[src/rtl/dmem_arbiter.sv]
// dmem_arbiter
//   Shares one single-port data memory between the pipeline MEM stage (CPU)
//   and an external loader/debug port (EXT). Each access holds the memory
//   bus stable for MEM_LAT cycles, then spends one response cycle in which
//   the owner is released (CPU: stall drops, EXT: ack pulses). At least one
//   idle cycle separates consecutive accesses.
//   The CPU wins simultaneous requests unless EXT has already lost
//   STARVE_MAX arbitrations in a row, in which case EXT is forced through.
//
// Ports
//   clk, rst                    clock, asynchronous active-high reset
//   cpu_req/we/addr/wdata       MEM stage request, held until cpu_stall drops
//   cpu_rdata, cpu_stall        registered load data, combinational stall
//   ext_req/we/addr/wdata       external request, held until ext_ack
//   ext_rdata, ext_ack          registered read data, one-cycle completion
//   mem_en/we/addr/wdata        registered memory command
//   mem_rdata                   memory read data, valid in last access cycle
module dmem_arbiter #(
  parameter int ADDR_W     = 32,
  parameter int DATA_W     = 32,
  parameter int MEM_LAT    = 2,
  parameter int STARVE_MAX = 8
) (
  input  logic              clk,
  input  logic              rst,
  input  logic              cpu_req,
  input  logic              cpu_we,
  input  logic [ADDR_W-1:0] cpu_addr,
  input  logic [DATA_W-1:0] cpu_wdata,
  output logic [DATA_W-1:0] cpu_rdata,
  output logic              cpu_stall,
  input  logic              ext_req,
  input  logic              ext_we,
  input  logic [ADDR_W-1:0] ext_addr,
  input  logic [DATA_W-1:0] ext_wdata,
  output logic [DATA_W-1:0] ext_rdata,
  output logic              ext_ack,
  output logic              mem_en,
  output logic              mem_we,
  output logic [ADDR_W-1:0] mem_addr,
  output logic [DATA_W-1:0] mem_wdata,
  input  logic [DATA_W-1:0] mem_rdata
);

  localparam logic [1:0] ST_IDLE    = 2'd0;
  localparam logic [1:0] ST_CPU_ACC = 2'd1;
  localparam logic [1:0] ST_EXT_ACC = 2'd2;
  localparam logic [1:0] ST_RESP    = 2'd3;

  localparam logic OWN_CPU = 1'b0;
  localparam logic OWN_EXT = 1'b1;

  // A one-cycle access still needs a 1-bit counter.
  localparam int CNT_W    = (MEM_LAT > 1) ? $clog2(MEM_LAT) : 1;
  localparam int STARVE_W = $clog2(STARVE_MAX + 1);

  localparam logic [CNT_W-1:0]    CNT_LAST   = CNT_W'(MEM_LAT - 1);
  localparam logic [STARVE_W-1:0] STARVE_TOP = STARVE_W'(STARVE_MAX);

  logic [1:0]          state_q,     state_d;
  logic [CNT_W-1:0]    cnt_q,       cnt_d;
  logic [STARVE_W-1:0] starve_q,    starve_d;
  logic                owner_q,     owner_d;
  logic                mem_en_q,    mem_en_d;
  logic                mem_we_q,    mem_we_d;
  logic [ADDR_W-1:0]   mem_addr_q,  mem_addr_d;
  logic [DATA_W-1:0]   mem_wdata_q, mem_wdata_d;
  logic [DATA_W-1:0]   cpu_rdata_q, cpu_rdata_d;
  logic [DATA_W-1:0]   ext_rdata_q, ext_rdata_d;
  logic                ext_ack_q,   ext_ack_d;

  always_comb begin
    // NOTE: every signal assigned here gets a default first, so no path can
    // leave one unassigned and infer a latch.
    state_d     = state_q;
    cnt_d       = cnt_q;
    starve_d    = starve_q;
    owner_d     = owner_q;
    mem_en_d    = mem_en_q;
    mem_we_d    = mem_we_q;
    mem_addr_d  = mem_addr_q;
    mem_wdata_d = mem_wdata_q;
    cpu_rdata_d = cpu_rdata_q;
    ext_rdata_d = ext_rdata_q;
    ext_ack_d   = 1'b0;

    case (state_q)
      ST_IDLE: begin
        if (ext_req && (!cpu_req || starve_q == STARVE_TOP)) begin
          state_d     = ST_EXT_ACC;
          owner_d     = OWN_EXT;
          starve_d    = '0;
          cnt_d       = '0;
          mem_en_d    = 1'b1;
          mem_we_d    = ext_we;
          mem_addr_d  = ext_addr;
          mem_wdata_d = ext_wdata;
        end else if (cpu_req) begin
          state_d     = ST_CPU_ACC;
          owner_d     = OWN_CPU;
          cnt_d       = '0;
          mem_en_d    = 1'b1;
          mem_we_d    = cpu_we;
          mem_addr_d  = cpu_addr;
          mem_wdata_d = cpu_wdata;
          // Only a win over a waiting EXT request counts towards starvation.
          if (!ext_req) begin
            starve_d = '0;
          end else if (starve_q != STARVE_TOP) begin
            starve_d = starve_q + STARVE_W'(1);
          end
        end else begin
          starve_d = '0;
        end
      end

      ST_CPU_ACC, ST_EXT_ACC: begin
        if (cnt_q == CNT_LAST) begin
          state_d  = ST_RESP;
          mem_en_d = 1'b0;
          mem_we_d = 1'b0;
          if (!mem_we_q) begin
            if (owner_q == OWN_EXT) ext_rdata_d = mem_rdata;
            else                    cpu_rdata_d = mem_rdata;
          end
          // Registered so the pulse lines up with the response cycle.
          ext_ack_d = (owner_q == OWN_EXT);
        end else begin
          cnt_d = cnt_q + CNT_W'(1);
        end
      end

      ST_RESP: state_d = ST_IDLE;

      default: state_d = ST_IDLE;
    endcase
  end

  // NOTE: state and outputs update with non-blocking assignments so every
  // flop samples the values from before this edge.
  // NOTE: the data registers are reset too, so the memory bus and read-data
  // outputs come out of reset at zero rather than unknown.
  always_ff @(posedge clk or posedge rst) begin
    if (rst) begin
      state_q     <= ST_IDLE;
      cnt_q       <= '0;
      starve_q    <= '0;
      owner_q     <= OWN_CPU;
      mem_en_q    <= 1'b0;
      mem_we_q    <= 1'b0;
      mem_addr_q  <= '0;
      mem_wdata_q <= '0;
      cpu_rdata_q <= '0;
      ext_rdata_q <= '0;
      ext_ack_q   <= 1'b0;
    end else begin
      state_q     <= state_d;
      cnt_q       <= cnt_d;
      starve_q    <= starve_d;
      owner_q     <= owner_d;
      mem_en_q    <= mem_en_d;
      mem_we_q    <= mem_we_d;
      mem_addr_q  <= mem_addr_d;
      mem_wdata_q <= mem_wdata_d;
      cpu_rdata_q <= cpu_rdata_d;
      ext_rdata_q <= ext_rdata_d;
      ext_ack_q   <= ext_ack_d;
    end
  end

  // The pipeline is released only in the CPU's own response cycle.
  assign cpu_stall = cpu_req && !(state_q == ST_RESP && owner_q == OWN_CPU);

  assign cpu_rdata = cpu_rdata_q;
  assign ext_rdata = ext_rdata_q;
  assign ext_ack   = ext_ack_q;
  assign mem_en    = mem_en_q;
  assign mem_we    = mem_we_q;
  assign mem_addr  = mem_addr_q;
  assign mem_wdata = mem_wdata_q;

endmodule

[config.mk]
export PLATFORM = ihp-sg13g2
export DESIGN_NAME = dmem_arbiter
export DESIGN_NICKNAME = d
export VERILOG_FILES = /design/src/rtl/dmem_arbiter.sv
export SDC_FILE = /design/constraint.sdc
export NUM_CORES = 1
export LEC_CHECK = 0
export ABC_CLOCK_PERIOD_IN_PS = 3900
export BUFFER_PORTS_ARGS = -buffer_cell sg13g2_buf_2
export CORE_AREA = 24 24 188 191
export DETAILED_ROUTE_END_ITERATION = 7
export DIE_AREA = 0 0 212 215
export PLACE_DENSITY_LB_ADDON = 0.25
export SLEW_MARGIN = 20
export SYNTH_ARGS = -nofsm -noshare
export SYNTH_HDL_FRONTEND = slang
export SYNTH_SLANG_ARGS = --single-unit
[constraint.sdc]
create_clock -name clk -period 3.9 [get_ports clk]
set_clock_uncertainty 0.05 [all_clocks]
set_input_delay 0.39 -clock clk [delete_from_list [all_inputs] [get_ports clk]]
set_output_delay 0.39 -clock clk [all_outputs]
set_load 0.05 [all_outputs]
---- Word level (Yosys, flattened, before mapping) ----
Index checks and enable logic that the tools add are counted.
storage, ports and cells
  output and inout bits ................... 132
  flip-flop bits (word level) ............. 139
  word-level logic and storage cells ...... 66
cells by class
  bitwise logic cells ..................... 2
  equality and inequality tests ........... 8
  add/sub/neg operators ................... 2
  multiplexer cells ....................... 26
  reductions and logical operators ........ 17
operators with widths
  cell                                                                     number
  32-bit two-way mux                                                       4
  4-bit two-way mux                                                        4
  1-bit two-way mux                                                        11
  2-bit AND reduction                                                      4
  4-bit AND reduction                                                      2
  2-bit two-way mux                                                        3
  1-bit case mux with 2 select lines                                       3
  2-bit case mux with 3 select lines                                       1
  4-bit by 1-bit adder with 4-bit output, second input constant            1
  2-bit equality test, second input constant                               2
  4-bit equality test, second input constant                               1
  4-bit by 2-bit inequality test with 1-bit output, second input constant  1
  4-bit inequality test, second input constant                             1
  2-bit nonzero test                                                       2
  1-bit logical AND                                                        3
  3-bit inequality test, second input constant                             1
  3-bit AND reduction                                                      1
  2-bit by 1-bit equality test with 1-bit output, second input constant    1
  1-bit zero test                                                          2
  2-bit zero test                                                          1
  2-bit inequality test, second input constant                             1
  1-bit NOT                                                                2
  2-bit OR reduction                                                       1
  1-bit adder, second input constant                                       1
  1-bit logical OR                                                         1

---- Longest topological paths before layout ----
Gate-level depths: netlist of run 1.
  depth after elaboration ................. 5
  mapped depth ............................ 9

---- Least setup slack after synthesis of run 1 ----
OpenSTA, ideal clock, no wires.
  path kind ............................... input-to-output
  from .................................... input cpu_req
  to ...................................... output cpu_stall
  path slack .............................. 2695 ps
  arrival time ............................ 765 ps
  path buffers ............................ 0
  stages .................................. 2
  data required time ...................... 3460 ps
  cell sequence ........................... inv_1 > a21oi_1
between the ends
  longest elaborated chain between the ends .. 1
RTL lines
  what                RTL line  source
  start: declaration  26        input logic cpu_req,
  1-bit logical AND   172       assign cpu_stall = cpu_req && !(state_q == ST_RESP && owner_q == OWN_CPU);
  end: declaration    31        output logic cpu_stall,
No other way between the ends.

---- Final worst setup path of run 1 ----
  from .................................... register state_q[1]
  to ...................................... register mem_wdata_q[17] (netlist: mem_wdata[17])
between the ends
  longest elaborated chain between the ends .. 2
RTL lines
  what                           RTL line  source
  start: declaration             60        logic [1:0] state_q, state_d;
  start signal: assignment       157       state_q <= state_d;
  2-bit zero test                87        case (state_q)
  2-bit AND reduction (no line)  --
  end signal: assignment         164       mem_wdata_q <= mem_wdata_d;
  end: declaration               67        logic [DATA_W-1:0] mem_wdata_q, mem_wdata_d;
No other way between the ends.
A chain may end at the register's enable or synchronous reset.

==> results.json, run 1 <==
{
  "status": "finished, violations left",
  "violations": "fanout limit",
  "rr_worst_depth": 7,
  "ctsResizeCount": 0,
  "criticalPathCategory": "reg2reg",
  "hold_buffers": 0,
  "drv_fanout": 1,
  "synth.cell_area_sq_um": 11950,
  "period_share_pct": 46.56,
  "cp_max_fo": 8,
  "grtUsagemetal3_pct": 16.11,
  "p_leak_uw": 0.7812,
  "vias_per_cell": 6.202,
  "layout-drive-gt1-share_pct": 35.73,
  "grt_use_metal2_pct": 21.81,
  "drtIter0Drc": 320,
  "hold_viol_final": 0,
  "p_total_uw": 7710,
  "worst-endpoint-required_ns": 4.09,
  "vias": 6041,
  "setup_violations": 0,
  "grt_max_degree": 17,
  "cts_setup_buffers": 0,
  "io_buffer_count": 297,
  "n_antenna_cell": 0,
  "drv_cap": 0,
  "cts_buffers": 49,
  "ctsRootBufferMaster": "buf_8",
  "routed_wl_mm": 32.74,
  "grt_antenna_before_repair": 0,
  "layout.nets": 1131,
  "taps": 0,
  "clock_latency_ns": 0.37,
  "cts_tree": "built",
  "route.detailed.drc": 0,
  "final_antenna_net_count": 0,
  "synth_area_leader_cell": "dfrbpq_1",
  "dpl.hpwl_mm": 27.09,
  "wl_per_cell_microns": 33.61,
  "area_delta_synth_final_pct": 35.16,
  "slew_headroom_pct": 81.51,
  "ir_worst_vdd_mv": 3.980,
  "cp-start-kind": "flip-flop",
  "max_slew.worst_pin.slew_ns": 0.4636,
  "synth_fp_nets": 747,
  "gr-usage-metal4_pct": 0.06841,
  "yosysUniqueCellTypes": 28,
  "fin_crit_ns": 1.816,
  "ys_seq_elements": 139,
  "start_util_pct": 44.91,
  "die-area_sq_um": 45580,
  "grt_setup_unrepaired": "false",
  "setup_tns_ns": 0,
  "rows": 43,
  "timing.fmax_ghz": 0.5507,
  "regToRegSetupSlack_ns": 2.08,
  "hp-class": "in2reg",
  "cts.path.max_buffers": 3,
  "synth_area_leaders": "dfrbpq_1 (57%), o21ai_1 (11%), mux2_1 (9.7%)",
  "top_usage_layer": "Metal2",
  "synthCells": 581,
  "htreeDepth": 5,
  "dr.pass1.iters": 4,
  "grt_overflow_total": 0,
  "core_area_sq_um": 26600,
  "grt_pass1_vias": 6421,
  "critPathCaptureType": "flip-flop",
  "die_x_microns": 212,
  "ioPinCount": 298,
  "worstHoldStart": "cpu_addr[21]",
  "cts_sinks": 139,
  "p_per_area_nw_per_um2": 477.5,
  "ys_warn_count": 1,
  "r2r-start": "state_q[1]",
  "grt_use_total_pct": 9.346,
  "netlist.area_leader.share_pct": 57.01,
  "syn_avg_cell_area_sq_um": 20.56,
  "drv_slew": 0,
  "path_clk_slew_ns": 0.02,
  "critPathArrivalTime_ns": 2.00,
  "ys_seq_area_share_pct": 57.01,
  "die_y_microns": 215,
  "place_congestion": 0.6167,
  "crit_start": "state_q[1]",
  "endpoint": "mem_wdata[17]",
  "grt_first_pass_wirelength_mm": 47.84,
  "rr_endpoint": "mem_wdata[17]"
}
[how the worst min path moves through the flow]
stage / end / cells past startpoint
2_1_floorplan: ext_ack / 1
3_3_place_gp: ext_rdata[13] / 1
3_5_place_dp: ext_rdata[31] / 1
4_1_cts: mem_wdata[25] / 3
5_1_grt: mem_addr[21] / 3
6_report: mem_addr[21] / 3
[Yosys cell counts, drive strengths merged]
cell type    n
a22oi       68
a21oi        3
buf         64
and2         4
a21o         2
or3          1
mux2        64
nor3         1
nand4        1
and3        64
a221oi       1
or2          2
nor2b        2
xor2         1
nand3        2
nand2        6
nor2         2
nand3b       1
nand2b       5
o21ai      140
inv          8
dfrbpq     139
[sequential cells by signal (all words and copies together) (netlist names)]
signal	count
starve_q	4
ext_rdata	32
owner_q	1
cpu_rdata	32
cnt_q	1
ext_ack	1
mem_addr	32
mem_wdata	32
mem_we	1
mem_en	1
state_q	2
[where the power goes]
group | switching (uW) | internal [uW]
combinational | 1850 | 961
clock | 503 | 1220
sequential | 271 | 2910
total | 2620 | 5090
[layer usage]
metal	routed length [microns]	vias to the layer above
Metal2	16270	2899
Metal5	0	-
Metal4	556	0
Metal3	15910	112
Metal1	-	3030
[area by class of cell]
type	instances	area, sq um
Clock buffer	49	1504
Sequential cell	139	6809
Fill cell	1375	10460
Multi-Input combinational cell	370	4311
Inverter	8	43.55
Clock inverter	11	59.88
Timing Repair Buffer	397	3420
[worst max-delay path: stages (launching register included)]
cell,delay [ns]
dfrbpq_1,0.21
nor2_1,0.32
o21ai_1,0.38
buf_1,0.22
buf_1,0.17
buf_1,0.16
a22oi_1,0.12
o21ai_1,0.06
[stage by stage]
step | instance area (sq um) | cells | setup slack [ns] | hold WS, ns | util (%)
detailed placement | 14580 | 914 | 2.023 | 0.2590 | 54.82
global route | 16150 | 974 | 1.879 | 0.1101 | 60.70
CTS | 16150 | 974 | 2.061 | 0.1350 | 60.70
global placement | 14580 | 914 | 2.079 | 0.2578 | 54.82
floorplan | 11950 | 581 | 0.8796 | 0.2353 | -
finish | 16150 | 974 | 2.084 | 0.1543 | 60.70
[kinds of logic after synthesis]
kind of cell	share of synthesized area, %
xor+xnor	0.1215
simple gates	8.855
mux	9.721
flops	57.01
compound gates	17.37
buf+inv	6.926
[layout by cell type, fill, tap and decap left out, types with 5 or more instances in the layout]
| cell | synthesis | final |
|---|---|---|
| buf_2 | 20 | 297 |
| o21ai_1 | 140 | 140 |
| dfrbpq_1 | 139 | 139 |
| buf_1 | 24 | 100 |
| a22oi_1 | 68 | 68 |
| mux2_1 | 64 | 64 |
| and3_1 | 64 | 64 |
| buf_8 | 5 | 33 |
| inv_1 | 8 | 19 |
| buf_16 | 3 | 16 |
| nand2_1 | 6 | 6 |
| nand2b_1 | 5 | 5 |
Power figures use the tool's default switching activity.
==> inputs of run 2 (changes only) <==
- ABC_CLOCK_PERIOD_IN_PS: 3900 -> 1850
- clock period: 3.9 -> 1.85 ns (I/O delays scaled with it)
==> run 2 against run 1 <==
  * The flow still finishes with violations (fanout limit)
  * Die area unchanged
  * Clock-buffer cell count is the same
  * Critical endpoint is now mem_addr[14]
  * Non-clock buffer count rose by 108
  * Critical path depth unchanged
  * Maximum frequency rose by 20%
  * Clock power increased by 110%
  * First-iteration DRC count is 47% higher
  * Critical path type unchanged
  * Sequential power rose by 110%
  * Sequential share of layout area fell by 4.0 points
  * Worst setup slack worse by 1.7 ns
  * Power increased by 110%
  * Worst hold slack lost 0.15 ns
==> results.json, run 2 (synthesis results as in run 1) <==
{
  "status": "finished, violations left",
  "violations": "fanout limit",
  "rr_worst_depth": 7,
  "final_antenna_net_count": 0,
  "drv_slew": 0,
  "grt_use_total_pct": 10.40,
  "timing.fmax_ghz": 0.6604,
  "p_per_area_nw_per_um2": 929.5,
  "dpl.hpwl_mm": 27.68,
  "fin_util_pct": 67.01,
  "critPathCaptureType": "flip-flop",
  "layout.nets": 1239,
  "switching_share_pct": 34.48,
  "drv_fanout": 1,
  "drtIter0Drc": 471,
  "cts.path.max_buffers": 3,
  "die_x_microns": 212,
  "layout_common_cells": "buf_2 (301), o21ai_1 (140), dfrbpq_1 (139)",
  "mostFrequentLayoutCell": "buf_2",
  "hold_depth": 3,
  "whs_ns": 0.006447,
  "pwr-share-seq_pct": 40.7,
  "worstPathCellList": "nor2_1, buf_1, buf_1, buf_1, and3_1, a22oi_1, o21ai_1",
  "io_buffer_count": 297,
  "routed_wl_mm": 36.66,
  "ioPinCount": 298,
  "vias_per_cell": 6.211,
  "htreeDepth": 5,
  "ir_worst_vdd_mv": 8.661,
  "setup_violations": 0,
  "intPower_uw": 10860,
  "grt_setup_unrepaired": "false",
  "cts_buffers": 49,
  "layout-drive-gt1-share_pct": 32.72,
  "criticalPathCategory": "reg2reg",
  "place_congestion": 0.6114,
  "ctsResizeCount": 0,
  "p_sw_uw": 5713,
  "cp_max_fo": 7,
  "route.detailed.drc": 0,
  "min_to": "mem_wdata[0]",
  "grt_max_degree": 17,
  "grt_overflow_total": 0,
  "vias": 6720,
  "critical_path.max_stage_delay_ns": 0.29,
  "p_leak_uw": 0.7264,
  "dr.pass1.iters": 4,
  "period_share_pct": 81.85,
  "path_delay_family": "buffers and inverters",
  "critPathArrivalTime_ns": 1.70,
  "grt_antenna_before_repair": 0,
  "clkPwrFrac_pct": 22.3,
  "rows": 43,
  "ctsRootBufferMaster": "buf_8",
  "rr_endpoint": "mem_addr[14]",
  "fillerInstances": 1185,
  "die_y_microns": 215,
  "path_clk_slew_ns": 0.02,
  "setup_tns_ns": 0,
  "taps": 0,
  "grt_pass1_vias": 6900,
  "max_slew.worst_pin.slew_ns": 0.3373,
  "clock_latency_ns": 0.37,
  "cp-start-kind": "flip-flop",
  "die-area_sq_um": 45580,
  "regToRegSetupSlack_ns": 0.34,
  "area_delta_synth_final_pct": 49.22,
  "slew_headroom_pct": 86.55,
  "cts_tree": "built",
  "power_frac_comb_pct": 37.0,
  "fin_crit_ns": 1.514,
  "drv_cap": 0,
  "worst_path_max_delay_cell": "nor2_1",
  "n_antenna_cell": 0,
  "worstHoldStart": "cpu_wdata[0]",
  "hold_viol_final": 0,
  "critPathMostFrequentCell": "buf_1",
  "wl_per_cell_microns": 33.89,
  "hp-class": "in2reg",
  "cts_sinks": 139,
  "worst-endpoint-required_ns": 2.03,
  "grt_first_pass_wirelength_mm": 53.07,
  "r2r-start": "state_q[0]",
  "core_area_sq_um": 26600,
  "start_util_pct": 44.91,
  "crit_buf_inv": 3
}
==> run 2: changes by cell type in the layout (fill, tap and decap cells not counted) <==
cell / before / now
dlygate4sd3_1: 0 / 96
buf_1: 100 / 107
buf_2: 297 / 301
buf_8: 33 / 34
inv_1: 19 / 18
inv_2: 0 / 1
==> run 2: worst max path at each step <==
stage                          start           end  slack, ns  cells after the start
after floorplan                  rst         cnt_q       0.19                      1
after global placement    state_q[1]  mem_wdata[3]       0.39                      7
after detailed placement  state_q[1]  mem_addr[11]       0.34                      7
after CTS                 state_q[0]  mem_addr[11]       0.35                      7
after global routing      state_q[0]  mem_addr[12]       0.19                      7
final                     state_q[0]  mem_addr[14]       0.34                      7
==> run 2: power by group through the flow <==
stage	logic (uW)	clock network (uW)	registers [uW]
6_report	6130	3690	6740
3_3_place_gp	5870	0	6690
2_1_floorplan	2180	0	8800
5_1_grt	6460	3850	6850
3_5_place_dp	5970	0	6730
4_1_cts	6110	3690	6720
==> run 2: stage by stage <==
stage               setup slack (ns)  instances  power (uW)  area, sq um
global route                  0.1941       1082       17170        17830
finish                        0.3357       1082       16570        17830
global placement              0.3920        926       12560        14700
floorplan                     0.1947        581       10980        11950
detailed placement            0.3397        926       12700        14700
CTS                           0.3516       1082       16530        17830
==> run 2: cell type report <==
| type | count | area [sq um] | share of cell area, % |
|---|---|---|---|
| Timing Repair Buffer | 505 | 5098 | 28.60 |
| Clock inverter | 11 | 59.88 | 0.3358 |
| Inverter | 8 | 45.36 | 0.2544 |
| Sequential cell | 139 | 6809 | 38.19 |
| Multi-Input combinational cell | 370 | 4311 | 24.18 |
| Clock buffer | 49 | 1504 | 8.437 |
==> run 2: timing repair <==
item | 4_1_cts | 5_1_grt
hold buffers | 96 | 0
setup buffers | 0 | 0
hold endpoints to repair | 128 | 0
==> run 2: worst min-delay path: cells and delay by family <==
kind | cells | cell delay [ns]
AO/OA/AOI/OAI | 2 | 0.12
buffers and inverters | 1 | 0.07
==> run 2: per-layer routing <==
layer   global-route usage, %  share of wire, %  vias up  routed length, microns
Metal1                      -                 -     3244                       -
Metal2                  25.81                51     3187                   18650
Metal3                  16.64                45      283                   16500
Metal4                 0.2346               4.1        6                    1493
Metal5                      0             0.030        -                      11
==> inputs of run 3 (changes only) <==
- ABC_CLOCK_PERIOD_IN_PS: 1850 -> 1400
- clock period: 1.85 -> 1.4 ns (I/O delays scaled with it)
==> run 3 against run 2 <==
  * The run still ends with fanout limit unresolved
  * Critical path depth fell by 1
  * Final area rose by 3.1%
  * Global-route usage rose by 0.53 points
==> results.json, run 3 (synthesis results as in run 1) <==
{
  "start_util_pct": 44.91,
  "slew_headroom_pct": 90.67,
  "power_frac_comb_pct": 37.8,
  "taps": 0,
  "critical_path.max_stage_delay_ns": 0.23,
  "path_delay_family": "buffers and inverters",
  "setup_violations": 0,
  "mostFrequentLayoutCell": "buf_2",
  "crit_buf_inv": 2,
  "rows": 43,
  "ctsRootBufferMaster": "buf_8",
  "cts_sinks": 139,
  "hold_viol_final": 0,
  "crit_start": "state_q[1]",
  "cp_max_fo": 8,
  "layout_common_cells": "buf_2 (319), o21ai_1 (140), dfrbpq_1 (139)",
  "clock_latency_ns": 0.37,
  "cts.path.max_buffers": 3,
  "criticalPathCategory": "reg2reg",
  "placed_area_sq_um": 14900,
  "dr.pass1.iters": 5,
  "violations": "fanout limit",
  "r2r-start": "state_q[1]",
  "area_delta_synth_final_pct": 53.91,
  "regArea_sq_um": 6809,
  "timing.fmax_ghz": 0.7599,
  "cp-start-kind": "flip-flop",
  "cts_tree": "built",
  "p_leak_uw": 0.7133,
  "drv_fanout": 1,
  "switching_share_pct": 34.42,
  "grt_setup_unrepaired": "false",
  "dpl.hpwl_mm": 27.68,
  "drv_slew": 0,
  "place_congestion": 0.6208,
  "worst-endpoint-required_ns": 1.59,
  "grt_pass1_vias": 7135,
  "die_x_microns": 212,
  "fin_crit_ns": 1.316,
  "htreeDepth": 5,
  "grtUsagemetal3_pct": 17.44,
  "final_antenna_net_count": 0,
  "ioPinCount": 298,
  "layout.nets": 1276,
  "drtIter0Drc": 551,
  "period_share_pct": 94.00,
  "status": "finished, violations left",
  "multi_input_area_sq_um": 4316,
  "vias_per_cell": 6.217,
  "max_slew.worst_pin.slew_ns": 0.2339,
  "grt_first_pass_wirelength_mm": 55.52,
  "setup_tns_ns": 0,
  "pwr-share-seq_pct": 40.2,
  "core_area_sq_um": 26600,
  "worstPathCellList": "xor2_1, and2_2, nand3b_1, buf_4, buf_1, mux2_1",
  "p_per_area_nw_per_um2": 1201,
  "n_antenna_cell": 0,
  "vias": 6957,
  "p_sw_uw": 7605,
  "gr-usage-metal4_pct": 0.2834,
  "intPower_uw": 14490,
  "grt_overflow_total": 0,
  "io_buffer_count": 297,
  "die_y_microns": 215,
  "routed_wl_mm": 38.37,
  "top_usage_layer": "Metal2",
  "worst_path_max_delay_cell": "dfrbpq_1",
  "final_area_sq_um": 18390,
  "worstHoldStart": "ext_addr[19]",
  "wl_per_cell_microns": 34.29,
  "drv_cap": 0,
  "clkPwrFrac_pct": 22.0,
  "layout-drive-gt1-share_pct": 34.05,
  "fillerInstances": 1096,
  "hp-class": "in2reg",
  "critPathArrivalTime_ns": 1.51,
  "fin_util_pct": 69.12,
  "cts_setup_buffers": 0,
  "grt_max_degree": 17,
  "path_clk_slew_ns": 0.03,
  "critPathCaptureType": "flip-flop",
  "grt_use_total_pct": 10.93,
  "cts_buffers": 49,
  "route.detailed.drc": 0,
  "die-area_sq_um": 45580,
  "ir_worst_vdd_mv": 13.72,
  "grt_use_metal2_pct": 27.14,
  "grt_antenna_before_repair": 0
}
==> run 3: changes by cell type in the layout (fill, tap and decap cells not counted), moves of 6 or more <==
cell	change
buf_2	+18
buf_1	-9
dlygate4sd3_1	+21
buf_4	+6
==> run 3: what timing repair did <==
item | in CTS | in global routing
hold buffers | 117 | 0
endpoints found under the hold margin | 131 | 0
setup endpoints to repair | 0 | 16
resized for setup | 0 | 5
==> run 3: path summary, 6_finish.rpt <==
path / endpoint / slack (ns) / cells after the start
max in group asynchronous: mem_wdata[16] / 0.32 / 6
setup reg to reg: ext_rdata[26] / 0.08 / 6
setup / recovery: ext_rdata[26] / 0.08 / 6
min in group asynchronous: mem_wdata[9] / 0.37 / 3
hold / removal: mem_addr[19] / 0.02 / 4
hold reg to reg: mem_en / 0.26 / 2
==> run 3: stage by stage <==
step | power (uW) | setup WS, ns | hold slack [ns] | instances
4_1_cts | 21990 | 0.01993 | 0.0005612 | 1119
6_report | 22090 | 0.08398 | 0.01526 | 1119
5_1_grt | 22910 | 0.002031 | 0.01008 | 1119
3_3_place_gp | 16710 | 0.1563 | 0.2411 | 940
3_5_place_dp | 16870 | 0.02312 | 0.2485 | 942
2_1_floorplan | 14490 | 0.3081 | 0.2009 | 581
==> run 3: area by class of cell <==
class / count / area share, %
timing repair buffer: 542 / 30.73
sequential: 139 / 37.03
clock buffer: 49 / 8.180
multi-input combinational: 370 / 23.47
inverter: 8 / 0.2664
clock inverter: 11 / 0.3256
==> run 3: power groups by stage <==
| stage | combinational, uW | sequential (uW) | clock [uW] |
|---|---|---|---|
| floorplan | 2870 | 11600 | 0 |
| global placement | 7900 | 8810 | 0 |
| detailed placement | 8020 | 8840 | 0 |
| CTS | 8260 | 8850 | 4880 |
| global route | 8770 | 9020 | 5120 |
| finish | 8350 | 8880 | 4870 |
==> run 3: worst reg2reg max path: stages, from the launching register on <==
cell      delay [ns]
dfrbpq_1        0.23
xor2_1          0.18
and2_2          0.15
nand3b_1        0.09
buf_4           0.12
buf_1           0.16
mux2_1          0.20
==> run 3: layer usage <==
metal   routed length, microns  share of wire [%]
Metal4                    1700                4.4
Metal5                      53               0.14
Metal3                   17290                 45
Metal2                   19330                 50
